File: src/rtl/event_rx.sv
// Receiver for the row/column event arbiter: validates grant/event agreement and
// buffers decoded events in a FWFT FIFO. Define EVT_TIMESTAMP_EN to timestamp entries.
module event_rx #(
  parameter int ROWS     = 8,
  parameter int COLS     = 8,
  parameter int POLARITY = 2,
  parameter int ROW_W    = $clog2(ROWS),
  parameter int COL_W    = $clog2(COLS),
  parameter int WIDTH    = ROW_W + COL_W + POLARITY,
  parameter int DEPTH    = 8,
  parameter int TS_W     = 16
) (
  input  logic                          clk_i,
  input  logic                          reset_i,
  input  logic [ROWS-1:0][COLS-1:0]     gnt_i,
  input  logic [WIDTH-1:0]              data_i,
  input  logic                          evt_ready_i,
  output logic                          evt_valid_o,
  output logic [ROW_W-1:0]              evt_row_o,
  output logic [COL_W-1:0]              evt_col_o,
  output logic [POLARITY-1:0]           evt_pol_o,
  output logic [TS_W-1:0]               evt_ts_o,
  output logic [$clog2(DEPTH):0]        fifo_count_o,
  output logic                          overflow_o,
  output logic                          err_o,
  output logic [7:0]                    drop_cnt_o
);

  localparam int PTR_W = $clog2(DEPTH);
  localparam int CNT_W = PTR_W + 1;
  localparam int CELLS = ROWS * COLS;
`ifdef EVT_TIMESTAMP_EN
  localparam int ENTRY_W = WIDTH + TS_W;
`else
  localparam int ENTRY_W = WIDTH;
`endif

  logic [ROW_W-1:0]    in_row;
  logic [COL_W-1:0]    in_col;
  logic [POLARITY-1:0] in_pol;
  logic [CELLS-1:0]    gnt_flat;
  logic [CELLS-1:0]    gnt_expect;
  logic                evt_present;
  logic                pol_ok;
  logic                well_formed;

  logic [ENTRY_W-1:0]  mem [DEPTH];
  logic [ENTRY_W-1:0]  wdata;
  logic [ENTRY_W-1:0]  head_q;
  logic [ENTRY_W-1:0]  head_next;
  logic [PTR_W-1:0]    wr_ptr_q;
  logic [PTR_W-1:0]    rd_ptr_q;
  logic [PTR_W-1:0]    rd_ptr_next;
  logic [CNT_W-1:0]    count_q;
  logic [CNT_W-1:0]    count_next;
  logic                full;
  logic                push;
  logic                pop;
  logic                overflow_q;
  logic                err_q;
  logic [7:0]          drop_q;

  assign in_row   = data_i[WIDTH-1 -: ROW_W];
  assign in_col   = data_i[WIDTH-1-ROW_W -: COL_W];
  assign in_pol   = data_i[POLARITY-1:0];
  assign gnt_flat = gnt_i;

  // The grant must be exactly the single bit addressed by the event word;
  // this one comparison covers both one-hotness and position agreement.
  always_comb begin
    gnt_expect = '0;
    for (int r = 0; r < ROWS; r++) begin
      for (int c = 0; c < COLS; c++) begin
        gnt_expect[r*COLS + c] = (int'(in_row) == r) && (int'(in_col) == c);
      end
    end
  end

  assign evt_present = |gnt_flat;
  assign pol_ok      = (in_pol == POLARITY'(2'b10)) || (in_pol == POLARITY'(2'b01));
  assign well_formed = (gnt_flat == gnt_expect) && pol_ok;

  assign full        = (count_q == CNT_W'(DEPTH));
  assign pop         = evt_valid_o && evt_ready_i;
  assign push        = evt_present && well_formed && (!full || pop);
  assign rd_ptr_next = pop ? rd_ptr_q + PTR_W'(1) : rd_ptr_q;
  assign count_next  = count_q + CNT_W'(push) - CNT_W'(pop);

`ifdef EVT_TIMESTAMP_EN
  logic [TS_W-1:0] ts_q;

  always_ff @(posedge clk_i or posedge reset_i) begin
    if (reset_i) begin
      ts_q <= '0;
    end else begin
      ts_q <= ts_q + TS_W'(1);
    end
  end

  assign wdata    = {in_row, in_col, in_pol, ts_q};
  assign evt_ts_o = head_q[TS_W-1:0];
`else
  assign wdata    = {in_row, in_col, in_pol};
  assign evt_ts_o = '0;
`endif

  // Storage carries no reset; emptiness is tracked solely by the pointers and count.
  always_ff @(posedge clk_i) begin
    if (push) begin
      mem[wr_ptr_q] <= wdata;
    end
  end

  // Head register: takes the entry being written when it lands in the next head slot.
  always_comb begin
    head_next = mem[rd_ptr_next];
    if (push && (wr_ptr_q == rd_ptr_next)) begin
      head_next = wdata;
    end
  end

  always_ff @(posedge clk_i or posedge reset_i) begin
    if (reset_i) begin
      wr_ptr_q <= '0;
      rd_ptr_q <= '0;
      count_q  <= '0;
      head_q   <= '0;
    end else begin
      if (push) begin
        wr_ptr_q <= wr_ptr_q + PTR_W'(1);
      end
      rd_ptr_q <= rd_ptr_next;
      count_q  <= count_next;
      if (count_next != '0) begin
        head_q <= head_next;
      end
    end
  end

  always_ff @(posedge clk_i or posedge reset_i) begin
    if (reset_i) begin
      overflow_q <= 1'b0;
      err_q      <= 1'b0;
      drop_q     <= '0;
    end else begin
      if (evt_present && !well_formed) begin
        err_q <= 1'b1;
      end
      if (evt_present && well_formed && !push) begin
        overflow_q <= 1'b1;
      end
      if (evt_present && !push && (drop_q != 8'hFF)) begin
        drop_q <= drop_q + 8'd1;
      end
    end
  end

  assign evt_valid_o  = (count_q != '0);
  assign evt_row_o    = head_q[ENTRY_W-1 -: ROW_W];
  assign evt_col_o    = head_q[ENTRY_W-1-ROW_W -: COL_W];
  assign evt_pol_o    = head_q[ENTRY_W-1-ROW_W-COL_W -: POLARITY];
  assign fifo_count_o = count_q;
  assign overflow_o   = overflow_q;
  assign err_o        = err_q;
  assign drop_cnt_o   = drop_q;

endmodule

File: config.mk
export PLATFORM = asap7
export DESIGN_NAME = event_rx
export DESIGN_NICKNAME = d
export VERILOG_FILES = /design/src/rtl/event_rx.sv
export SDC_FILE = /design/constraint.sdc
export NUM_CORES = 1
export LEC_CHECK = 0
export BUFFER_PORTS_ARGS = -buffer_cell BUFx2_ASAP7_75t_R
export CAP_MARGIN = 5
export CORE_ASPECT_RATIO = 0.5
export CORE_MARGIN = 2
export CORE_UTILIZATION = 44
export CORNER = WC
export CTS_BUF_LIST = BUFx2_ASAP7_75t_R
export DETAILED_ROUTE_END_ITERATION = 16
export GPL_ROUTABILITY_DRIVEN = 0
export PLACE_DENSITY = 0.71
export SYNTH_ARGS = -nofsm -noshare
export SYNTH_HDL_FRONTEND = slang
export SYNTH_SLANG_ARGS = --single-unit
export TNS_END_PERCENT = 5
File: constraint.sdc
# times in ps, capacitances in fF
create_clock -name clk_i -period 1070 [get_ports clk_i]
set_input_delay 53.5 -clock clk_i [delete_from_list [all_inputs] [get_ports clk_i]]
set_output_delay 53.5 -clock clk_i [all_outputs]
set_load 10 [all_outputs]
# Yosys cells after proc, flatten, opt, wreduce, memory -nomap -nowiden
# Memories as Yosys holds them, arrays and structs flattened. A register that Yosys moved wholly into a read port is not among the register bits.
# Cells that the tools add are included.
# word_totals
reg_bits	20
mem_bits_rw	64
memories	1
# classes
addsub	5
eq_ne	19
n_mux	3
reduce_logical	82
# memory_table
name	depth	width	rd	rd_clocked_by_memory_dff	wr	line_no	text
mem	8	8	1	1	1	47	logic [ENTRY_W-1:0] mem [DEPTH];
# op_table
cell	n
logical AND 1 bit	72
equality test 64 bit	1
OR reduction 64 bit	1
equality test 3 bit, second input constant	8
equality test 3 x 2 -> 1 bit, second input constant	4
adder 8 x 1 -> 8 bit, second input constant	1
!= test 8 bit, second input constant	1
nonzero test 4 bit	2
adder 3 x 1 -> 3 bit, second input constant	2
equality test 3 x 1 -> 1 bit, second input constant	2
zero test 3 bit	2
adder 4 x 1 -> 4 bit	1
equality test 4 bit, second input constant	1
subtractor 4 x 1 -> 4 bit	1
zero test 1 bit	3
2-to-1 mux 3 bit	1
equality test 2 x 1 -> 1 bit, second input constant	1
equality test 2 bit, second input constant	1
logical OR 1 bit	2
2-to-1 mux 1 bit	2

# Depth between registers and ports, before layout
# Gate-level depths: netlist (run 1).
# logic_depth
depth_word	9
mapped_depth	20
ltp_nobuf	16

# Least setup slack after synthesis (run 1)
# Ideal clock, no wire load.
# synth_timing
path_kind	input port to flip-flop
from	input data_i[4]
to	register head_q[0] (read register of mem)
arrival_ps	919.6
required_ps	1035.2
slack_ps	115.6
stages	20
path_cell_list	BUFx3 > OR3x1 > BUFx3 > OR3x1 > AO32x1 > OR5x1 > NOR3x1 > AND4x1 > NAND2x1 > BUFx6f > XNOR2x2 > NAND2x1 > FAx1 > XNOR2x2 > XNOR2x2 > OR2x2 > AO21x1 > BUFx3 > NOR2x2 > OA31x2
# synth_via
elab_chain_cells	9
elab_cells_between_ends	79
# synth_rtl
item	line_no	text
start: declaration	16	input logic [WIDTH-1:0] data_i,
equality test 3 x 2 -> 1 bit, or another cell as far along	74	gnt_expect[r*COLS + c] = (int'(in_row) == r) && (int'(in_col) == c);
logical AND 1 bit	74	
equality test 64 bit *	81	assign well_formed = (gnt_flat == gnt_expect) && pol_ok;
logical AND 1 bit *	81	
logical AND 1 bit * (2 in a row)	85	assign push = evt_present && well_formed && (!full || pop);
adder 4 x 1 -> 4 bit *	87	assign count_next = count_q + CNT_W'(push) - CNT_W'(pop);
subtractor 4 x 1 -> 4 bit *	87	
net count_next[2]	55	logic [CNT_W-1:0] count_next;
nonzero test 4 bit *	134	if (count_next != '0) begin
end: declaration	49	logic [ENTRY_W-1:0] head_q;
# Mark *: on every way through the listed nets, which the timed path passes. The rest lies on a longest branch.
# A chain may end at the register's enable or synchronous reset.

# Worst setup path after layout (run 1)
# layout_timing
from	input data_i[5]
to	register head_q[5] (read register of mem)
# Same word-level chain as after synthesis.

==> results.txt, run 1 <==
RSZ-0062 raised after global routing - no
Netlist Area Pre-Place - 104.0 sq um
Data required, critical path - 1146 ps
worst-path cell chain - BUFx2 -> INVx1 -> OR3x1 -> OA21x2 -> OR5x1 -> NOR3x1 -> AND4x1 -> NAND2x1 -> XNOR2x2 -> NAND2x1 -> FAx1 -> XNOR2x2 -> XNOR2x2 -> OR2x2 -> AO21x1 -> NOR2x2 -> OA31x2
worst-path fanout max - 26
final setup TNS - 0 ps
worst r2r path cells - 10
n_diodes - 0
Setup Buffers After CTS - 0
Clk pwr share - 13.6%
slowest CP cell - INVx1
Flop pwr share - 31.6%
combinational share of power - 54.8%
Ys Warns - 1
reg-to-reg slack, setup - 284 ps
Psw - 0.0001197 W
Setup Skew - 12.59 ps
grt ovf - 0
hold endpoint - mem[7][0]$_DFFE_PP_
Synth-to-Final Area Change - 7.235%
r2r endpoint - head_q[4]$_DFFE_PP0P_
Syn Inst Count - 871
core area - 228.0 sq um
CTS Sinks - 92
first-pass GRT wire length - 4220 um
Final Hold Vio Count - 0
top_reg_cell synth - DFFHQNx1
largest net degree at the start of global routing - 46
post-CTS sizing - 0
Routed wire per std cell - 2.698 um
IO buf count - 97
fmax - 1059 MHz
leakage - 1227 nW
Die H - 14.87 um
TritonCTS clock tree - done
Synth Area per Inst - 0.1194 sq um
Tightest Hold Check Type - in2reg
element type at the critical path start - input pin
Starting Density - 45.60%
final core utilization - 48.90%
crit path DAT - 1020 ps
PD cells - 2547 nW/um^2
Via Count - 8716
Final ANT Viol Nets - 0
Final Cycle Share - 88.26%
placed cells - 1020
vias in the first global route - 7639
Final HPWL DP - 2184 um
Synth async-reset ratio - 30.43%
share of layout cells above drive strength 1 - 34.62%
Longest Clk Path Bufs - 2
die width - 25.74 um
cts hold-fix bufs - 3
via-per-instance ratio - 8.381
status - completed
sequential fraction of the synthesis area - 28.15%
Crit path largest cell delay - 92 ps
maximum vdd ir drop - 0.001184 V
internal power - 0.0001631 W
1st-iter DRT viols - 225
Worst-Margin Slew - 231.6 ps
RR Startpoint - fifo_count_o[2]$_DFF_PP0_
first-pass iteration count of the detailed router - 4
switch share - 42.14%
H-Tree Depth - 3
number of synthesized register bits - 92
final-report setup violation count - 0
CP Class - in2reg
# IOs - 114
Yosys cell types - 44
most frequent CP cell - XNOR2x2
Routed WL - 2806 um
crit path time final - 944.4 ps
Max-slew headroom - 27.63%
max-slew violations - 0
Root Driver - BUFx2
die area - 382.8 sq um
Final #Nets - 1033
CTS Buf Count - 9
number of cell rows - 39
Clock Latency Late Sink - 109 ps
Crit. End Element - register
Worst-path clk slew - 75 ps
Max-cap violations - 0
filler cell count - 1189
DR DRC count - 0
hold depth - 3
Final Non-Filler Cells - 1040
Worst Hold Launch - data_i[0]
Tot GR Track Use - 8.478%
## critical path, delay by kind of cell
family / cells / cell delay (ps)
AOI/OAI and AO/OA: 3 / 179
xor gates and xnor gates: 3 / 155
adders and majority gates: 1 / 38
buffers and inverters: 2 / 171
and+or+nand+nor: 8 / 414
## per-stage QoR
| step | hold slack [ps] | power [W] | setup slack, ps | cell area (sq um) |
|---|---|---|---|---|
| final | 16.53 | 0.0002840 | 125.6 | 111.5 |
| after global routing | 3.469 | 0.0002929 | 109.7 | 111.5 |
| after detailed placement | 80.40 | 0.0002477 | 29.22 | 109.7 |
| after global placement | 80.33 | 0.0002466 | 53.72 | 109.7 |
| after floorplan | 77.73 | 0.0002264 | 115.6 | 105.8 |
| after CTS | 3.764 | 0.0002841 | 141.9 | 111.4 |
## per-layer routing
layer / routed length (um) / track usage [%]
M4: 390 / 3.541
M3: 1339 / 16.76
M2: 958 / 18.38
M5: 117 / 2.590
M6: 0 / 0
M7: 0 / 0
## how the worst max path moves through the flow
stage               from                    end  slack, ps  cells past startpoint
3_3_place_gp   data_i[5]  head_q[5]$_DFFE_PP0P_         54                     17
5_1_grt        data_i[5]  head_q[5]$_DFFE_PP0P_        110                     17
2_1_floorplan  data_i[4]  head_q[0]$_DFFE_PP0P_        116                     20
3_5_place_dp   data_i[5]  head_q[2]$_DFFE_PP0P_         29                     17
6_report       data_i[5]  head_q[5]$_DFFE_PP0P_        126                     17
4_1_cts        data_i[5]  head_q[5]$_DFFE_PP0P_        142                     17
## state kept, by name, indices dropped and copies added, names as in the netlist
register / cells
mem: 64
drop_cnt_o: 8
head_q: 8
fifo_count_o: 4
rd_ptr_q: 3
wr_ptr_q: 3
err_o: 1
overflow_o: 1
## power groups by stage
| stage | clock network, W | logic (W) | registers [W] |
|---|---|---|---|
| 2_1_floorplan | 0 | 0.000134 | 0.0000921 |
| 3_3_place_gp | 0 | 0.000154 | 0.0000926 |
| 3_5_place_dp | 0 | 0.000155 | 0.0000927 |
| 4_1_cts | 0.0000389 | 0.000156 | 0.0000897 |
| 5_1_grt | 0.0000414 | 0.000161 | 0.0000900 |
| 6_report | 0.0000386 | 0.000156 | 0.0000898 |
## cell type report
cell class	count	area, sq um	area share (%)
inverters	97	4.257	3.818
clock inverters	7	0.8311	0.7453
tie cells	44	1.925	1.726
flip-flops and latches	92	29.28	26.26
multi-input cells	601	63.95	57.35
well taps	78	2.274	2.040
clock buffers	9	0.6561	0.5884
repair buffers	112	8.340	7.479
## Yosys cell counts, drive strengths merged (5+ instances only)
master / number / area [sq um]
NAND2: 111 / 9.710
INV: 97 / 4.243
BUF: 79 / 6.430
OA21: 74 / 7.552
DFFHQN: 64 / 18.66
OR3: 60 / 5.249
OA211: 31 / 3.616
AND3: 30 / 2.624
OR4: 30 / 3.062
OR5: 30 / 3.499
XNOR2: 29 / 4.651
AND2: 28 / 2.449
DFFASRHQN: 28 / 10.61
AND5: 23 / 2.683
NOR2: 22 / 2.041
AO21: 21 / 1.837
AND4: 18 / 1.852
OR2: 15 / 1.312
OAI21: 13 / 1.516
AO32: 12 / 1.400
NOR3: 9 / 1.443
OA31: 8 / 1.750
XOR2: 6 / 0.9623
AO22: 5 / 0.6561
## cells in the final DEF, fill, tap and decap left out, drive strengths merged, types with 23 or more instances in the layout
cell	instances
OA211	31
BUF	121
INV	103
NAND2	111
XNOR2	29
OR4	30
AND2	28
TIEHI	28
AND3	30
DFFASRHQN	28
DFFHQN	64
AND5	23
OR3	60
OA21	74
OR5	30
## cell families (layout without fill, tap and decap cells)
logic type / after synthesis / count (layout) / synth area share [%]
and+or+nand+nor: 380 / 380 / 35.17
buffers and inverters: 176 / 225 / 10.26
adders and majority gates: 1 / 1 / 0.1963
AOI/OAI and AO/OA: 185 / 185 / 20.74
xor gates and xnor gates: 35 / 35 / 5.398
DFF: 92 / 92 / 28.15
other: 2 / 44 / 0.08413
Note: power is estimated with default switching activity, not from simulation.
==> run 2, diff against run 1 <==
ABC_AREA = 1   (was not set)
BUFFER_PORTS_ARGS = not set   (was -buffer_cell BUFx2_ASAP7_75t_R)
CAP_MARGIN = not set   (was 5)
DONT_BUFFER_PORTS = 1   (was not set)
PLACE_DENSITY = 0.67   (was 0.71)
==> results.txt, run 2 <==
Final Cycle Share - 86.00%
top-count cell post-synth - NOR2x1
crit path DAT - 996 ps
max-slew violations - 0
post-CTS sizing - 0
Worst-Margin Slew - 247.8 ps
maximum vdd ir drop - 0.001315 V
Syn Inst Count - 1192
CTS Buf Count - 9
Worst-path clk slew - 77 ps
cts hold-fix bufs - 28
Tot GR Track Use - 8.792%
commonest non-fill, non-tap cells in the layout - NOR2x1 (195), INVx1 (155), NAND2x1 (145)
Synth Area per Inst - 0.1185 sq um
n_diodes - 0
number of synthesized register bits - 92
Via Count - 10.01k
DR DRC count - 0
most area-hungry cell type in the Yosys netlist - DFFHQNx1
final core utilization - 45.24%
first-pass GRT wire length - 5363 um
Ys Warns - 1
status - completed
die area - 488.9 sq um
Clock Latency Late Sink - 113 ps
final-report setup violation count - 0
final setup TNS - 0 ps
Netlist Area Pre-Place - 141.2 sq um
Starting Density - 44.99%
hold endpoint - mem[2][1]$_DFFE_PP_
most common cell after layout, fill and taps aside - NOR2x1
Setup Buffers After CTS - 0
dpl cell area - 137.5 sq um
Worst Hold Launch - data_i[1]
RSZ-0062 raised after global routing - no
H-Tree Depth - 3
Final Non-Filler Cells - 1323
Final Hold Vio Count - 0
Final #Nets - 1278
core area - 313.9 sq um
fmax - 1087 MHz
ranking of synthesized cells by area - DFFHQNx1 (13%), NOR2x1 (12%), NAND2x1 (9.0%)
r2r endpoint - head_q[0]$_DFFE_PP0P_
Synth async-reset ratio - 30.43%
max reg flops - 64
hold depth - 3
area share of the largest cell type after synthesis - 13.22%
Die H - 16.67 um
CP Class - in2reg
Root Driver - BUFx2
Synth-to-Final Area Change - 0.5580%
die width - 29.33 um
WHS - 10.80 ps
worst r2r path cells - 14
1st-iter DRT viols - 168
number of cell rows - 46
vias in the first global route - 9119
grt ovf - 0
Final HPWL DP - 2826 um
worst-path fanout max - 11
PD cells - 2477 nW/um^2
first-pass iteration count of the detailed router - 4
# IOs - 114
share of layout cells above drive strength 1 - 16.40%
final std cell area, no fill - 142.0 sq um
Final ANT Viol Nets - 0
TritonCTS clock tree - done
crit path time final - 920.2 ps
Data required, critical path - 1146 ps
placed cells - 1277
Synth top cells by count - NOR2x1 (195), INVx1 (157), NAND2x1 (145)
CTS Sinks - 92
leakage - 1340 nW
largest net degree at the start of global routing - 33
Crit. End Element - register
RR Startpoint - fifo_count_o[0]$_DFF_PP0_
sequential fraction of the synthesis area - 20.73%
Routed WL - 3633 um
Routed wire per std cell - 2.746 um
element type at the critical path start - input pin
Tightest Hold Check Type - in2reg
top_reg_cell synth - DFFHQNx1
Yosys cell types - 42
Setup Skew - 14.78 ps
reg-to-reg slack, setup - 178 ps
Max-cap violations - 0
IO buf count - 0
Max-slew headroom - 22.56%
via-per-instance ratio - 7.568
Longest Clk Path Bufs - 2
Top reg by flops - mem
-- run 2: cell types whose count changed in the layout (fill, tap and decap cells not counted), moves of 34 or more --
| cell | before | now |
|---|---|---|
| INVx1 | 96 | 155 |
| AO21x1 | 21 | 118 |
| NOR2x1 | 20 | 195 |
| OA21x2 | 74 | 14 |
| OAI21x1 | 13 | 75 |
| OR3x1 | 60 | 4 |
| NAND2x1 | 111 | 145 |
| AOI21x1 | 1 | 57 |
| BUFx2 | 117 | 44 |
| XOR2x2 | 6 | 53 |
-- run 2: final cells by class --
cell class,instances,area [sq um]
Fill cell,1646,171.9
Sequential cell,92,29.28
Tap cell,116,3.383
Clock buffer,9,0.6561
Timing Repair Buffer,35,2.552
Tie cell,44,1.925
Multi-Input combinational cell,854,94.77
Clock inverter,7,1.604
Inverter,166,7.829
-- run 2: per-layer routing --
layer	global-route usage (%)	wire [um]
M3	18.13	1761
M6	0	0
M7	0	0
M5	3.570	249
M4	2.645	378
M2	18.24	1244
-- run 2: power by group --
| part | total, W | internal [W] | switching [W] |
|---|---|---|---|
| Sequential | 0.0000922 | 0.0000879 | 0.00000412 |
| Combinational | 0.000217 | 0.0000795 | 0.000136 |
| Clock | 0.0000429 | 0.0000113 | 0.0000316 |
-- run 2: per-stage QoR --
stage | setup slack [ps] | total power [W]
after global placement | 171.4 | 0.0003089
after detailed placement | 156.5 | 0.0003104
after floorplan | 251.1 | 0.0002981
after global routing | 112.3 | 0.0003665
after CTS | 172.3 | 0.0003538
final | 149.8 | 0.0003517
-- run 2: worst max-delay path: stages --
cell and delay (ps):
BUFx2 21, BUFx2 23, BUFx2 50, INVx5 35, NOR3x1 115, NAND2x1 35, XOR2x2 54, AND2x2 34
NAND2x1 28, NOR2x1 26, NAND2x1 34, NOR3x2 48, NOR2x2 37, OAI21x1 29, FAx1 46, XNOR2x2 72
NOR2x1 21, OAI21x1 66, AOI21x1 98, NAND2x1 31, NAND2x1 23
-- run 2: logic make-up (layout without fill, tap and decap cells) --
kind of cell,Yosys count,count (layout),share of synthesized area (%)
AOI/OAI and AO/OA,270,270,19.87
other,2,44,0.06195
and+or+nand+nor,527,527,40.74
xor gates and xnor gates,56,56,6.360
adders and majority gates,1,1,0.1446
DFF,92,92,20.73
buffers and inverters,244,217,12.09
-- run 2: worst max path at each step --
stage / startpoint / cells past startpoint / end
after floorplan: fifo_count_o[3]$_DFF_PP0_ / 15 / head_q[5]$_DFFE_PP0P_
after global placement: data_i[6] / 18 / head_q[1]$_DFFE_PP0P_
after CTS: data_i[5] / 21 / head_q[0]$_DFFE_PP0P_
after detailed placement: data_i[6] / 18 / head_q[2]$_DFFE_PP0P_
after global routing: data_i[6] / 21 / head_q[0]$_DFFE_PP0P_
final: data_i[6] / 21 / head_q[0]$_DFFE_PP0P_
==> run 3, diff against run 2 <==
--- a/config.mk
+++ b/config.mk
@@ -8,3 +8,4 @@
 export ABC_AREA = 1
-export CORE_ASPECT_RATIO = 0.5
+export ABC_CLOCK_PERIOD_IN_PS = 1070
+export CORE_ASPECT_RATIO = 0.6
 export CORE_MARGIN = 2
==> constraint.sdc (replaced) <==
# times in ps, capacitances in fF
create_clock -name clk_i -period 1070 [get_ports clk_i]
set_input_delay 214 -clock clk_i [delete_from_list [all_inputs] [get_ports clk_i]]
set_output_delay 214 -clock clk_i [all_outputs]
set_load 10 [all_outputs]
==> results.txt, run 3 (same netlist as run 2, synthesis figures left out) <==
first-pass iteration count of the detailed router - 4
max reg flops - 64
crit path time final - 901.2 ps
core area - 311.3 sq um
Final Cycle Share - 84.22%
# IOs - 114
max-slew violations - 0
Routed WL - 3864 um
filler cell count - 1643
worst-path fanout max - 15
via-per-instance ratio - 7.962
CTS Buf Count - 9
die width - 27.13 um
crit path DAT - 980 ps
number of cell rows - 50
n_diodes - 0
IO buf count - 0
Tightest Hold Check Type - in2reg
vias in the first global route - 8659
commonest non-fill, non-tap cells in the layout - NOR2x1 (195), INVx1 (155), NAND2x1 (145)
DR DRC count - 0
Crit. End Element - register
cts hold-fix bufs - 0
Root Driver - BUFx2
Clock Latency Late Sink - 112 ps
Worst-Margin Slew - 256.9 ps
Final ANT Viol Nets - 0
final setup TNS - 0 ps
TritonCTS clock tree - done
H-Tree Depth - 3
Starting Density - 45.36%
top routing layer in use - M6
total power - 0.0003519 W
Setup Buffers After CTS - 0
Via Count - 10.18k
Tot GR Track Use - 9.330%
Final #Nets - 1251
1st-iter DRT viols - 246
Max-slew headroom - 19.71%
post-CTS sizing - 0
Final Hold Vio Count - 0
Setup Skew - 12.30 ps
RSZ-0062 raised after global routing - no
Top reg by flops - mem
CP Class - in2reg
CTS Sinks - 92
largest net degree at the start of global routing - 34
Synth-to-Final Area Change - -1.889%
PD cells - 2540 nW/um^2
grt ovf - 0
die area - 484.9 sq um
WL M3 - 1366 um
share of layout cells above drive strength 1 - 14.42%
wl on M2 - 1573 um
Max-cap violations - 0
Worst-path clk slew - 75 ps
final-report setup violation count - 0
status - completed
fmax - 1110 MHz
Data required, critical path - 1149 ps
Longest Clk Path Bufs - 2
element type at the critical path start - input pin
most common cell after layout, fill and taps aside - NOR2x1
M4 Wirelength - 739 um
maximum vdd ir drop - 0.001302 V
first-pass GRT wire length - 5458 um
Routed wire per std cell - 3.021 um
Final HPWL DP - 3075 um
leakage - 1307 nW
Die H - 17.88 um
-- run 3: metrics by stage --
| stage | hold WS (ps) | std cells | utilization, % | instance area [sq um] | setup slack, ps |
|---|---|---|---|---|---|
| 3_5_place_dp | 99.65 | 1264 | 44.13 | 137.4 | 70.90 |
| 2_1_floorplan | 97.66 | 1234 | - | 143.0 | 108.2 |
| 5_1_grt | 81.05 | 1279 | 44.51 | 138.5 | 131.7 |
| 3_3_place_gp | 99.80 | 1264 | 44.13 | 137.4 | 85.04 |
| 6_report | 95.66 | 1279 | 44.51 | 138.5 | 168.8 |
| 4_1_cts | 91.09 | 1279 | 44.51 | 138.5 | 167.3 |
-- run 3: final timing paths --
| kind | startpoint | to | slack, ps | cells after the start |
|---|---|---|---|---|
| max | data_i[4] | head_q[7]$_DFFE_PP0P_ | 169 | 17 |
| min | data_i[2] | mem[3][2]$_DFFE_PP_ | 96 | 1 |
| max reg2reg | fifo_count_o[3]$_DFF_PP0_ | head_q[6]$_DFFE_PP0P_ | 171 | 16 |
| min reg2reg | mem[4][1]$_DFFE_PP_ | mem[4][1]$_DFFE_PP_ | 99 | 2 |
| max in group asynchronous | reset_i | fifo_count_o[3]$_DFF_PP0_ | 910 | 1 |
| min in group asynchronous | reset_i | drop_cnt_o[5]$_DFFE_PP0P_ | 110 | 1 |
-- run 3: area by class of cell --
type                            count  area (sq um)  share of cell area, %
Tap cell                          100         2.916                  2.105
Sequential cell                    92         29.28                  21.13
Clock buffer                        9        0.6561                 0.4736
Multi-Input combinational cell    854         94.77                  68.41
Tie cell                           44         1.925                  1.389
Inverter                          166         7.829                  5.651
Clock inverter                      6        0.5249                 0.3789
Timing Repair Buffer                8        0.6415                 0.4631
-- run 3: report_power, final --
group / switching, W / internal, W
sequential: 0.00000425 / 0.0000878
clock: 0.0000290 / 0.00000915
combinational: 0.000140 / 0.0000800
total: 0.000174 / 0.000177
-- run 3: worst max-delay path, stage by stage --
cell and delay (ps):
NAND3x2 97, NOR2x2 51, OAI21x1 42, NOR2x1 32
NAND2x1 26, NOR2x1 36, NAND3x1 49, NOR3x2 49
NOR2x2 36, OAI21x1 29, FAx1 45, XNOR2x2 73
NOR2x1 20, OAI21x1 27, AOI21x1 72, NAND2x1 31
NAND2x1 22
-- run 3: per-layer routing --
| metal | vias to the layer above | GRT usage, % |
|---|---|---|
| M5 | 14 | 2.615 |
| M1 | 3689 | - |
| M6 | 0 | 0 |
| M3 | 897 | 13.51 |
| M7 | - | 0 |
| M2 | 5463 | 23.52 |
| M4 | 121 | 6.889 |
